`src/rtl/ddr_wr_burst.sv`:
```
// ddr_wr_burst: streams 32-bit words into the MIG port-0 write FIFO and issues one
// WRITE command per group of words, walking a circular byte-address region.
`default_nettype none

module ddr_wr_burst #(
  parameter int          BURST_LEN = 32,
  parameter logic [29:0] ADDR_BASE = 30'h0000_0000,
  parameter logic [29:0] ADDR_SIZE = 30'h0400_0000
) (
  input  logic        clk,
  input  logic        rst,
  input  logic        calib_done,
  input  logic [31:0] s_data,
  input  logic        s_valid,
  output logic        s_ready,
  input  logic        s_last,
  output logic        mig_cmd_en,
  output logic [2:0]  mig_cmd_instr,
  output logic [5:0]  mig_cmd_bl,
  output logic [29:0] mig_cmd_byte_addr,
  input  logic        mig_cmd_full,
  output logic        mig_wr_en,
  output logic [3:0]  mig_wr_mask,
  output logic [31:0] mig_wr_data,
  input  logic        mig_wr_full,
  input  logic        mig_wr_error,
  output logic        busy,
  output logic        err,
  output logic [15:0] bursts_issued
);

  typedef enum logic [1:0] {
    WAIT_CALIB = 2'd0,
    FILL       = 2'd1,
    CMD        = 2'd2,
    ERROR      = 2'd3
  } state_t;

  localparam logic [6:0]  LAST_IDX  = 7'(BURST_LEN - 1);
  localparam logic [29:0] ADDR_MASK = ADDR_SIZE - 30'd1;

  state_t      state;
  logic [6:0]  word_cnt;
  logic [5:0]  pend_bl;
  logic [29:0] cur_addr;
  logic [29:0] burst_bytes;
  logic [29:0] next_addr;
  logic        accept;

  // Write path is a pure pass-through so data always reaches MIG before its command.
  assign s_ready     = (state == FILL) && !mig_wr_full;
  assign accept      = s_valid && s_ready;
  assign mig_wr_en   = accept;
  assign mig_wr_data = s_data;
  assign mig_wr_mask = 4'b0000;
  assign busy        = (state == CMD) || ((state == FILL) && (word_cnt != 7'd0));

  // The region size is a power of two, so wrapping is a mask on the offset.
  assign burst_bytes = {22'd0, pend_bl, 2'b00} + 30'd4;
  assign next_addr   = ADDR_BASE + (((cur_addr - ADDR_BASE) + burst_bytes) & ADDR_MASK);

  always_ff @(posedge clk) begin
    if (rst) begin
      state             <= WAIT_CALIB;
      word_cnt          <= 7'd0;
      pend_bl           <= 6'd0;
      cur_addr          <= ADDR_BASE;
      mig_cmd_en        <= 1'b0;
      mig_cmd_instr     <= 3'b000;
      mig_cmd_bl        <= 6'd0;
      mig_cmd_byte_addr <= 30'd0;
      err               <= 1'b0;
      bursts_issued     <= 16'd0;
    end else begin
      mig_cmd_en <= 1'b0;
      if (mig_wr_error) begin
        err   <= 1'b1;
        state <= ERROR;
      end else begin
        case (state)
          WAIT_CALIB: begin
            if (calib_done) state <= FILL;
          end
          FILL: begin
            if (accept) begin
              if ((word_cnt == LAST_IDX) || s_last) begin
                pend_bl  <= word_cnt[5:0];
                word_cnt <= 7'd0;
                state    <= CMD;
              end else begin
                word_cnt <= word_cnt + 7'd1;
              end
            end
          end
          CMD: begin
            if (!mig_cmd_full) begin
              mig_cmd_en        <= 1'b1;
              mig_cmd_instr     <= 3'b000;
              mig_cmd_bl        <= pend_bl;
              mig_cmd_byte_addr <= cur_addr;
              bursts_issued     <= bursts_issued + 16'd1;
              cur_addr          <= next_addr;
              state             <= FILL;
            end
          end
          ERROR: begin
            state <= ERROR;
          end
          default: state <= ERROR;
        endcase
      end
    end
  end

endmodule

`default_nettype wire

```
`config.mk`:
```
export PLATFORM = asap7
export DESIGN_NAME = ddr_wr_burst
export DESIGN_NICKNAME = d
export VERILOG_FILES = /design/src/rtl/ddr_wr_burst.sv
export SDC_FILE = /design/constraint.sdc
export NUM_CORES = 1
export LEC_CHECK = 0
export CAP_MARGIN = 10
export CORE_ASPECT_RATIO = 2
export CORE_MARGIN = 1
export CORE_UTILIZATION = 42
export CORNER = BC
export DETAILED_ROUTE_END_ITERATION = 8
export DONT_BUFFER_PORTS = 1
export REMOVE_ABC_BUFFERS = 1
export SYNTH_ARGS = -nofsm -noshare
export SYNTH_HDL_FRONTEND = slang
export SYNTH_SLANG_ARGS = --single-unit
```
`constraint.sdc`:
```
# times in ps, capacitances in fF
create_clock -name clk -period 230 [get_ports clk]
set_input_delay 23 -clock clk [delete_from_list [all_inputs] [get_ports clk]]
set_output_delay 23 -clock clk [all_outputs]
set_load 1 [all_outputs]
```
# Yosys cells after proc, flatten, opt, wreduce, memory -nomap -nowiden
# Index checks and enable logic that the tools add are counted.
# word_totals
reg_bits	91
inputBits	40
out_inout_bits	96
# op_classes
n_addsub	4
n_eq_ne	8
n_mux	8
bitwise_logic	3
n_reduce_logical	13
# op_table
cell	n
adder 26 x 9 -> 26 bit	1
adder 16 x 1 -> 16 bit (second input constant)	1
two-way mux 2 bit	5
adder 8 x 3 -> 9 bit (second input constant)	1
inequality test 3 bit (second input constant)	3
case mux 2 bit (4 select lines)	1
AND reduction 4 bit	2
adder 7 x 1 -> 7 bit (second input constant)	1
== test 7 x 5 -> 1 bit (second input constant)	1
two-way mux 7 bit	1
nonzero test 7 bit	1
AND reduction 3 bit	2
== test 2 bit (second input constant)	2
logical AND 1 bit	3
inequality test 3 x 2 -> 1 bit (second input constant)	1
NOT 1 bit	3
OR reduction 3 bit	1
== test 2 x 1 -> 1 bit (second input constant)	1
zero test 2 bit	1
logical OR 1 bit	2
zero test 1 bit	1
two-way mux 1 bit	1

# Depth between registers and ports, before layout
# Gate-level depths: netlist (run 1).
# depth
depth_word	6
mapped_depth	10
mapped_depth_nobuf	9

# Worst setup path before layout (run 1)
# Ideal clock, no wire load.
# synth_path
path_type	reg2reg
startpoint	reg cur_addr[3]
endpoint	reg cur_addr[9]
setup_time_ps	15.0
arrival_ps	238.2
t_required_ps	215.0
path_slack_ps	-23.2
stages_incl_launch_ff	11
period_less_slack_ps	253.2
path_cell_list	DFFHQNx1 > BUFx2 > XNOR2x2 > NOR2x1 > FAx1 > OR3x1 > AO21x1 > OA211x2 > OAI21x1 > XNOR2x2 > AND2x2
# synth_between
elab_chain_len	1
# synth_lines
item	line	rtl
start: declaration	45	logic [29:0] cur_addr;
start signal: assignment	102	cur_addr <= next_addr;
adder 26 x 9 -> 26 bit	60	assign next_addr = ADDR_BASE + (((cur_addr - ADDR_BASE) + burst_bytes) & ADDR_MASK);
# Every way passes these cells.
# A chain may end at the register's enable or synchronous reset.

# Final worst setup path (run 1)
# layout_path
startpoint	reg cur_addr[3]
endpoint	reg cur_addr[21]
# Same word-level chain as after synthesis.

==> impl_results.md, run 1 <==
* Gate power share at 0.060
* First-pass detailed-route iteration total at 4
* Clock Power Share at 0.445
* Final setup viols at 5
* Worst skew pair latency at 50 ps
* GPL Wtd Cong at 0.542
* Row cnt at 65
* Peak VDD IR at 4390 uV
* Failing checks: negative hold slack, negative setup slack
* Crit Path Class: flop to flop
* Die Area at 213 sq um
* MaxCap Viol Count at 0
* Final worst slack at -8.84 ps
* Status: finished with violations
* Worst-Margin Slew at 87.5 ps
* Antenna Violating Nets Remaining at 0
* Most frequent cells in the layout: DFFHQNx1, INVx1, NAND2x1, OA211x2, BUFx3
* Area contributors post-synth: DFFHQNx1, BUFx2, OA211x2, NAND2x1, INVx1
* Layout Nets at 589
* Syn Inst Count at 536
* Ant diodes at 0
* Wire per inst at 1.79 um
* Critical Path AT at 281 ps
* Buffers and inverters on the worst path at 0
* Mean area per synthesized cell at 0.122 sq um
* Core Util, Final at 0.475
* Worst-path fanout max at 5
* Sw Ratio at 0.238
* Unique masters post-synth at 33
* Type of origin of the critical path: flop
* Worst EP required at 272 ps
* Biggest area consumer among synthesized cells: DFFHQNx1
* Final hold slack at -32.6 ps
* Vias at 4275
* Die H at 19.6 um
* Largest net degree at the start of global routing at 30
* Setup TNS at -30.8 ps
* Clock Skew at 3.85 ps
* DRC viols at 0
* Area share of the largest cell type after synthesis at 0.388
* CTS tree: done
* Slowest CP cell: DFFHQNx1
* Ys Warns at 1
* Slew Viols, Final at 0
* Hold-fix buffers, CTS at 20
* Crit end category: flop
* Leak at 49.6 nW
* Via-per-instance ratio at 6.27
* Worst path max stage delay at 43 ps
* Drt initial violations at 137
* Sequential Power Share at 0.495
* WL final at 1.22 mm
* Seq/Total Area, Yosys at 0.388
* Family with the most delay on the worst path: compound AO/OA/AOI/OAI gates
* Fin. Hold Viols at 4
* NetSw at 0.280 mW
* Number of synthesized register bits at 87
* CTS HTree Levels at 3
* Starting Density at 0.426
* Layout area overhead at 11.6%
* Vias in the first global route at 3997
* Clk slew on worst S/H paths at 23 ps
* Final HPWL DP at 910 um
* Num CTS Buffers at 9
* Reg2reg setup slack at -9 ps
* Fraction of layout cells with a size suffix above 1 at 0.337
* Bufs on Longest Clock Path at 2
* Most common cell after layout, fill and taps aside: DFFHQNx1
* Num Clock Sinks at 87
* CORE AREA at 154 sq um
* Critical path cell sequence: XNOR2x2, NOR2x1, FAx1, OR3x1, AO21x1, OA211x2, OA21x2, OR4x1, AOI21x1
* Mapped cell area at 65.4 sq um
* HP Class: input pin to flop
* First-pass GRT wire length at 1.91 mm
* I/O Buffers at 0
* Period utilization at 1.04
* P_int at 0.899 mW
* Grt ovf at 0
* CTS root buffer: BUFx4
* Die width at 10.8 um
* Power per cell area at 16200 mW/mm^2
* I/O Pins at 136
* GRT Overall Usage at 0.0708
* Min Tclk post-route at 239 ps
* RSZ-0062 raised after global routing: true
* Fmax at 4190 MHz
* Worst slew margin at 0.727
==> cell type report <==
| cell class | count | area [sq um] |
|---|---|---|
| fill | 772 | 80.6 |
| multi-input combinational | 293 | 30.7 |
| sequential | 87 | 25.4 |
| timing repair buffer | 66 | 5.77 |
| tap | 130 | 3.79 |
| inverter | 77 | 3.37 |
| clock buffer | 12 | 2.23 |
| clock inverter | 4 | 1.17 |
| tie | 13 | 0.569 |
==> worst paths after layout <==
check                    startpoint           endpoint  cells past startpoint
setup / recovery        cur_addr[3]       cur_addr[21]                      9
hold / removal                  rst       cur_addr[21]                      1
setup reg to reg        cur_addr[3]       cur_addr[21]                      9
hold reg to reg   bursts_issued[14]  bursts_issued[14]                      2
==> Yosys cell counts <==
cell / n
AO22x1: 1
BUFx3: 2
OA21x2: 11
OR3x1: 34
XNOR2x2: 13
OA33x2: 1
INVx1: 77
BUFx2: 73
MAJx2: 2
OA211x2: 43
AND2x2: 11
OA22x2: 1
OAI21x1: 20
NOR2x1: 12
TIELOx1: 1
AND3x1: 27
AO31x2: 2
NAND2x1: 51
BUFx6f: 3
AOI21x1: 5
NOR3x1: 1
AND4x1: 3
XOR2x2: 3
AO21x2: 1
FAx1: 2
XNOR2x1: 4
OR4x1: 15
DFFHQNx1: 87
AO21x1: 9
OR5x1: 5
AND5x1: 1
OR2x6: 1
OR2x2: 14
==> worst register-to-register path: stages, from the launching register on <==
cell and delay [ps]:
DFFHQNx1 43, XNOR2x2 28, NOR2x1 10, FAx1 19, OR3x1 26, AO21x1 15
OA211x2 29, OA21x2 24, OR4x1 27, AOI21x1 9
==> state kept, by name (all words and copies together) (netlist names) <==
register	cells
cur_addr	24
mig_cmd_byte_addr	24
bursts_issued	16
word_cnt	7
mig_cmd_bl	6
pend_bl	6
state	2
err	1
mig_cmd_en	1
==> per-stage QoR <==
step	instances	area (sq um)	setup WS [ps]	total power, mW
6_report	682	73.0	-8.84	1.18
5_1_grt	682	73.0	-16.9	1.21
4_1_cts	678	72.5	-9.17	1.19
3_5_place_dp	639	67.4	-13.5	0.673
3_3_place_gp	639	67.4	-11.9	0.673
2_1_floorplan	470	60.0	-73.3	0.662
==> repair_timing <==
action / in CTS / in global routing
resized for setup: 0 / 5
endpoints found under the hold margin: 14 / 4
cloned: 0 / 1
setup buffers: 3 / 3
setup endpoints to repair: 14 / 15
pin swaps: 15 / 14
==> layer usage <==
layer  wire (um)  share of wire  global-route usage
M6            45          0.037              0.0265
M7             0              0                   0
M4           141           0.12              0.0411
M3           514           0.42               0.121
M2           447           0.37               0.150
M5            69          0.057              0.0256
==> power by group through the flow <==
stage                     Sequential [mW]  Clock, mW  Combinational, mW
after detailed placement            0.607          0             0.0659
final                               0.584      0.525             0.0709
after floorplan                     0.609          0             0.0527
after global routing                0.584      0.548             0.0754
after CTS                           0.584      0.532             0.0712
after global placement              0.607          0             0.0655
==> cell families after synthesis <==
kind of cell	Yosys count	share of synthesized area
adders and majority gates	4	0.0103
buffers and inverters	155	0.142
DFF	87	0.388
and+or+nand+nor	175	0.243
AOI/OAI and AO/OA	94	0.166
xor gates and xnor gates	20	0.0499
other	1	0.000669
Power figures use the tool's default switching activity.
==> run 2, diff against run 1 <==
--- a/config.mk
+++ b/config.mk
@@ -6,12 +6,15 @@
 export NUM_CORES = 1
 export LEC_CHECK = 0
 export CAP_MARGIN = 10
+export CELL_PAD_IN_SITES_DETAIL_PLACEMENT = 1
+export CELL_PAD_IN_SITES_GLOBAL_PLACEMENT = 1
 export CORE_ASPECT_RATIO = 2
 export CORE_MARGIN = 1
-export CORE_UTILIZATION = 42
+export CORE_UTILIZATION = 43
 export CORNER = BC
 export DETAILED_ROUTE_END_ITERATION = 8
 export DONT_BUFFER_PORTS = 1
+export PLACE_DENSITY_LB_ADDON = 0.1
 export REMOVE_ABC_BUFFERS = 1
 export SYNTH_ARGS = -nofsm -noshare
 export SYNTH_HDL_FRONTEND = slang
==> impl_results.md, run 2 (synthesis results as in run 1) <==
* Status: finished with violations (unchanged)
* Failing checks: negative hold slack, negative setup slack (unchanged)
* First-pass detailed-route iteration total at 4 (unchanged)
* Fmax at 4080 MHz (was 4190 MHz)
* Vias at 4274 (was 4275)
* Grt ovf at 0 (unchanged)
* Worst slew margin at 0.720 (was 0.727)
* GRT Overall Usage at 0.0771 (was 0.0708)
* Design Area, Final at 71.0 sq um (was 73.0 sq um)
* NetSw at 0.274 mW (was 0.280 mW)
* Reg area at 25.4 sq um (unchanged)
* Drt initial violations at 123 (was 137)
* Via-per-instance ratio at 6.32 (was 6.27)
* Ant diodes at 0 (unchanged)
* CTS tree: done (unchanged)
* Clk slew on worst S/H paths at 23 ps (about the same)
* HP Class: input pin to flop (unchanged)
* Area of the multi-input gates at 30.7 sq um (unchanged)
* Worst skew pair latency at 51 ps (was 50 ps)
* Crit end category: flop (unchanged)
* Row cnt at 64 (was 65)
* Most frequent cells in the layout: DFFHQNx1, INVx1, NAND2x1, OA211x2, BUFx3 (unchanged)
* Num Clock Sinks at 87 (unchanged)
* Period utilization at 1.07 (was 1.04)
* I/O Pins at 136 (unchanged)
* Worst EP required at 270 ps (was 272 ps)
* Min Tclk post-route at 245 ps (was 239 ps)
* Bufs on Longest Clock Path at 2 (unchanged)
* Final setup viols at 7 (was 5)
* CORE AREA at 149 sq um (was 154 sq um)
* Final hold slack at -30.1 ps (was -32.6 ps)
* Reg-to-Reg End: cur_addr[21] (unchanged)
* Setup crit start: cur_addr[3] (unchanged)
* Fillcell total at 1022 (was 772)
* Final worst slack at -15.0 ps (was -8.84 ps)
* Largest net degree at the start of global routing at 43 (was 30)
* Critical Path AT at 285 ps (was 281 ps)
* Starting Density at 0.438 (was 0.426)
* GPL Wtd Cong at 0.524 (was 0.542)
* Clock Skew at 4.92 ps (was 3.85 ps)
* Leak at 47.8 nW (was 49.6 nW)
* Sw Ratio at 0.272 (was 0.238)
* R2r startpoint: cur_addr[3] (unchanged)
* Worst-path fanout max at 5 (unchanged)
* Antenna Violating Nets Remaining at 0 (unchanged)
* Hold-fix buffers, CTS at 21 (was 20)
* Layout Nets at 585 (was 589)
* Worst-Margin Slew at 89.5 ps (was 87.5 ps)
* Layout area overhead at 8.65% (was 11.6%)
* First-pass GRT wire length at 2.02 mm (was 1.91 mm)
* Sequential Power Share at 0.578 (was 0.495)
* I/O Buffers at 0 (unchanged)
* Most common cell after layout, fill and taps aside: DFFHQNx1 (unchanged)
* WL final at 1.30 mm (was 1.22 mm)
* Die Area at 208 sq um (was 213 sq um)
* Placed Area at 67.1 sq um (was 67.4 sq um)
* Largest regs: cur_addr x24, mig_cmd_byte_addr x24, bursts_issued x16 (unchanged)
* Reg2reg path depth at 9 (unchanged)
* Final HPWL DP at 941 um (was 910 um)
* Type of origin of the critical path: flop (unchanged)
* Setup TNS at -55.4 ps (was -30.8 ps)
* Clock Power Share at 0.351 (was 0.445)
* RSZ-0062 raised after global routing: true (unchanged)
* Crit Path Class: flop to flop (unchanged)
* Num CTS Buffers at 9 (unchanged)
* DRC viols at 0 (unchanged)
* Wire per inst at 1.92 um (was 1.79 um)
* CTS HTree Levels at 3 (unchanged)
* Peak VDD IR at 3570 uV (was 4390 uV)
* Die H at 19.4 um (was 19.6 um)
* Setup crit end: cur_addr[21] (unchanged)
* Vias in the first global route at 4112 (was 3997)
* Power per cell area at 14200 mW/mm^2 (was 16200 mW/mm^2)
* P_int at 0.735 mW (was 0.899 mW)
* Fraction of layout cells with a size suffix above 1 at 0.332 (was 0.337)
* CTS root buffer: BUFx4 (unchanged)
* MaxCap Viol Count at 0 (unchanged)
* Slew Viols, Final at 0 (unchanged)
* Die width at 10.7 um (was 10.8 um)
* Reg2reg setup slack at -15 ps (was -9 ps)
* Gate power share at 0.070 (was 0.060)
* Fin. Hold Viols at 5 (was 4)
## run 2: cell count changes in the layout (fill, tap and decap cells not counted), sizes merged
cell	previous run	this run
BUF	78	72
INV	78	82
CKINVDC	3	1
## run 2: what timing repair did
action | CTS | global route
endpoints found under the setup margin | 5 | 16
gates resized for setup | 0 | 6
setup buffers | 2 | 2
gates cloned | 0 | 1
pin swaps | 12 | 15
hold endpoints to repair | 17 | 5
## run 2: routing by layer
metal / vias up / wire length (um) / GRT usage
M1: 1709 / - / -
M2: 2259 / 507 / 0.167
M3: 176 / 571 / 0.135
M4: 92 / 108 / 0.0358
M5: 38 / 75 / 0.0300
M6: 0 / 38 / 0.0240
M7: - / 0 / 0
## run 2: critical path, stage by stage, from the launching register on
cell	delay (ps)
DFFHQNx1	43
XNOR2x2	28
NOR2x1	10
FAx1	21
OR3x1	28
AO21x1	15
OA211x2	29
OA21x2	24
OR4x1	26
AOI21x1	9
## run 2: how the worst min path moves through the flow
stage,start,end,slack (ps),cells after the start
floorplan,rst,cur_addr[19],18,1
global placement,rst,state[1],20,1
detailed placement,rst,state[1],19,1
CTS,rst,bursts_issued[13],-35,1
global route,rst,bursts_issued[13],-33,1
finish,rst,bursts_issued[13],-30,1
## run 2: stage by stage
step            util  setup WS [ps]  power (mW)  instances
2_1_floorplan      -          -73.3       0.662        470
3_3_place_gp   0.449          -14.6       0.673        634
3_5_place_dp   0.449          -18.0       0.674        634
4_1_cts        0.473          -14.1        1.02        673
5_1_grt        0.476          -22.1        1.03        676
6_report       0.476          -15.0        1.01        676
## run 2: power by group through the flow
stage	Clock [mW]	Combinational (mW)	Sequential [mW]
global placement	0	0.0658	0.607
global route	0.374	0.0756	0.585
CTS	0.361	0.0716	0.584
floorplan	0	0.0527	0.609
detailed placement	0	0.0660	0.608
finish	0.355	0.0711	0.584
## run 2: layout make-up
class                   instances  area share
repair buffers                 62      0.0770
tie cells                      13     0.00800
well taps                     128      0.0525
clock inverters                 6      0.0121
inverters                      77      0.0474
multi-input cells             293       0.432
flip-flops and latches         87       0.357
clock buffers                  10      0.0140
==> run 3, diff against run 2 <==
--- a/config.mk
+++ b/config.mk
@@ -5,10 +5,10 @@
 export SDC_FILE = /design/constraint.sdc
 export NUM_CORES = 1
 export LEC_CHECK = 0
-export CAP_MARGIN = 10
+export CAP_MARGIN = 20
 export CELL_PAD_IN_SITES_DETAIL_PLACEMENT = 1
 export CELL_PAD_IN_SITES_GLOBAL_PLACEMENT = 1
-export CORE_ASPECT_RATIO = 2
+export CORE_ASPECT_RATIO = 1.2
 export CORE_MARGIN = 1
 export CORE_UTILIZATION = 43
 export CORNER = BC
==> impl_results.md, run 3 (synthesis results as in run 1) <==
* Final setup viols at 6 (was 7)
* Setup crit start: cur_addr[3] (unchanged)
* CTS root buffer: BUFx4 (unchanged)
* Total chip power at 0.996 mW (was 1.01 mW)
* Final HPWL DP at 1.00 mm (was 941 um)
* First-pass GRT wire length at 2.15 mm (was 2.02 mm)
* MaxCap Viol Count at 0 (unchanged)
* Failing checks: negative hold slack, negative setup slack (unchanged)
* Row cnt at 49 (was 64)
* M4 wire len at 117 um (was 108 um)
* Final hold slack at -30.2 ps (was -30.1 ps)
* Worst-Margin Slew at 93.0 ps (was 89.5 ps)
* NetSw at 0.249 mW (was 0.274 mW)
* Fillcell total at 997 (was 1022)
* Most frequent cells in the layout: DFFHQNx1, INVx1, NAND2x1, OA211x2, BUFx3 (unchanged)
* Bufs on Longest Clock Path at 2 (unchanged)
* Num Clock Sinks at 87 (unchanged)
* Status: finished with violations (unchanged)
* Via-per-instance ratio at 6.76 (was 6.32)
* Type of origin of the critical path: flop (unchanged)
* GRT Overall Usage at 0.0816 (was 0.0771)
* Wl on M2 at 513 um (was 507 um)
* Hold Crit Start: rst (unchanged)
* P_int at 0.748 mW (was 0.735 mW)
* Crit Path Class: flop to flop (unchanged)
* Wire per inst at 2.12 um (was 1.92 um)
* Hold Path Depth at 1 (unchanged)
* Layout Nets at 587 (was 585)
* Crit end category: flop (unchanged)
* GPL Wtd Cong at 0.530 (was 0.524)
* Clock Power Share at 0.343 (was 0.351)
* Peak VDD IR at 5810 uV (was 3570 uV)
* Critical path cell sequence: XNOR2x2, NOR2x1, FAx1, OR3x1, AO21x1, OA211x2, OA21x2, OR5x1, AND3x1 (was XNOR2x2, NOR2x1, FAx1, OR3x1, AO21x1, OA211x2, OA21x2, OR4x1, AOI21x1)
* DRC viols at 0 (unchanged)
* CTS tree: done (unchanged)
* I/O Buffers at 0 (unchanged)
* Critical Path AT at 287 ps (was 285 ps)
* Die Area at 206 sq um (was 208 sq um)
* Period utilization at 1.05 (was 1.07)
* Reg2reg path depth at 9 (unchanged)
* R2r startpoint: cur_addr[3] (unchanged)
* Largest regs: cur_addr x24, mig_cmd_byte_addr x24, bursts_issued x16 (unchanged)
* Starting Density at 0.442 (was 0.438)
* Worst skew pair latency at 49 ps (was 51 ps)
* Fmax at 4160 MHz (was 4080 MHz)
* Worst path max stage delay at 43 ps (about the same)
* Leak at 47.8 nW (about the same)
* Die width at 13.3 um (was 10.7 um)
* Drt initial violations at 70 (was 123)
* Slew Viols, Final at 0 (unchanged)
* Setup TNS at -39.5 ps (was -55.4 ps)
* Final worst slack at -10.6 ps (was -15.0 ps)
* Clock Skew at 3.38 ps (was 4.92 ps)
* RSZ-0062 raised after global routing: true (unchanged)
* Num CTS Buffers at 9 (unchanged)
* Gate power share at 0.071 (was 0.070)
* Hold-fix buffers, CTS at 22 (was 21)
* CTS HTree Levels at 3 (unchanged)
* HP Class: input pin to flop (unchanged)
* Layout area overhead at 6.85% (was 8.65%)
* Power per cell area at 14300 mW/mm^2 (was 14200 mW/mm^2)
* Worst EP required at 276 ps (was 270 ps)
* Vias in the first global route at 4263 (was 4112)
* WL final at 1.37 mm (was 1.30 mm)
* Worst slew margin at 0.709 (was 0.720)
* Grt ovf at 0 (unchanged)
* Antenna Violating Nets Remaining at 0 (unchanged)
* Worst-path fanout max at 5 (unchanged)
* Most common cell after layout, fill and taps aside: DFFHQNx1 (unchanged)
* Sequential Power Share at 0.586 (was 0.578)
* Largest net degree at the start of global routing at 43 (unchanged)
* CORE AREA at 148 sq um (was 149 sq um)
* Clk slew on worst S/H paths at 20 ps (was 23 ps)
* Slowest CP cell: DFFHQNx1 (unchanged)
* Fraction of layout cells with a size suffix above 1 at 0.335 (was 0.332)
* Fin. Hold Viols at 4 (was 5)
* Core Util, Final at 0.472 (was 0.476)
* First-pass detailed-route iteration total at 3 (was 4)
* Sw Ratio at 0.250 (was 0.272)
* I/O Pins at 136 (unchanged)
* Ant diodes at 0 (unchanged)
* Die H at 15.5 um (was 19.4 um)
* Min Tclk post-route at 241 ps (was 245 ps)
* Vias at 4376 (was 4274)
* M3 wire len at 621 um (was 571 um)
-- run 3: worst max-delay path: cells and delay by family, from the launching register on --
kind	cells	cell delay (ps)
flops	1	43
simple gates	4	80
compound gates	3	68
fa+ha+maj	1	20
xor+xnor	1	28
-- run 3: power groups by stage --
stage | Sequential [mW] | Clock [mW] | Combinational, mW
finish | 0.584 | 0.341 | 0.0707
global route | 0.584 | 0.362 | 0.0750
CTS | 0.584 | 0.349 | 0.0708
detailed placement | 0.607 | 0 | 0.0656
global placement | 0.607 | 0 | 0.0648
floorplan | 0.609 | 0 | 0.0527
-- run 3: area by class of cell --
class                           count  area, sq um  share of cell area
Multi-Input combinational cell    293         30.7               0.439
Inverter                           77         3.37              0.0482
Sequential cell                    87         25.4               0.363
Tie cell                           13        0.569             0.00814
Clock buffer                       10         1.15              0.0165
Timing Repair Buffer               64         5.45              0.0780
Clock inverter                      5        0.394             0.00563
Tap cell                           98         2.86              0.0409
-- run 3: metal layers --
metal / up-vias / global-route usage
M2: 2361 / 0.165
M3: 166 / 0.155
M4: 95 / 0.0383
M5: 40 / 0.0282
M7: - / 0
M1: 1710 / -
M6: 4 / 0.0264
-- run 3: timing repair --
action	CTS	global route
gates cloned	0	1
pin swaps	12	5
endpoints found under the setup margin	5	12
setup buffers	0	4
hold endpoints to repair	15	4
resized for setup	0	2
-- run 3: stage by stage --
stage	worst slack (ps)	area [sq um]	std cells
6_report	-10.6	69.9	647
5_1_grt	-18.3	69.9	647
4_1_cts	-11.9	69.4	642
3_5_place_dp	-15.3	66.3	605
3_3_place_gp	-11.8	66.3	605
2_1_floorplan	-73.3	60.0	470
-- run 3: final timing paths --
check / to / slack (ps)
min: cur_addr[19] / -30
max: cur_addr[25] / -11
max reg2reg: cur_addr[25] / -11
min reg2reg: bursts_issued[11] / 49
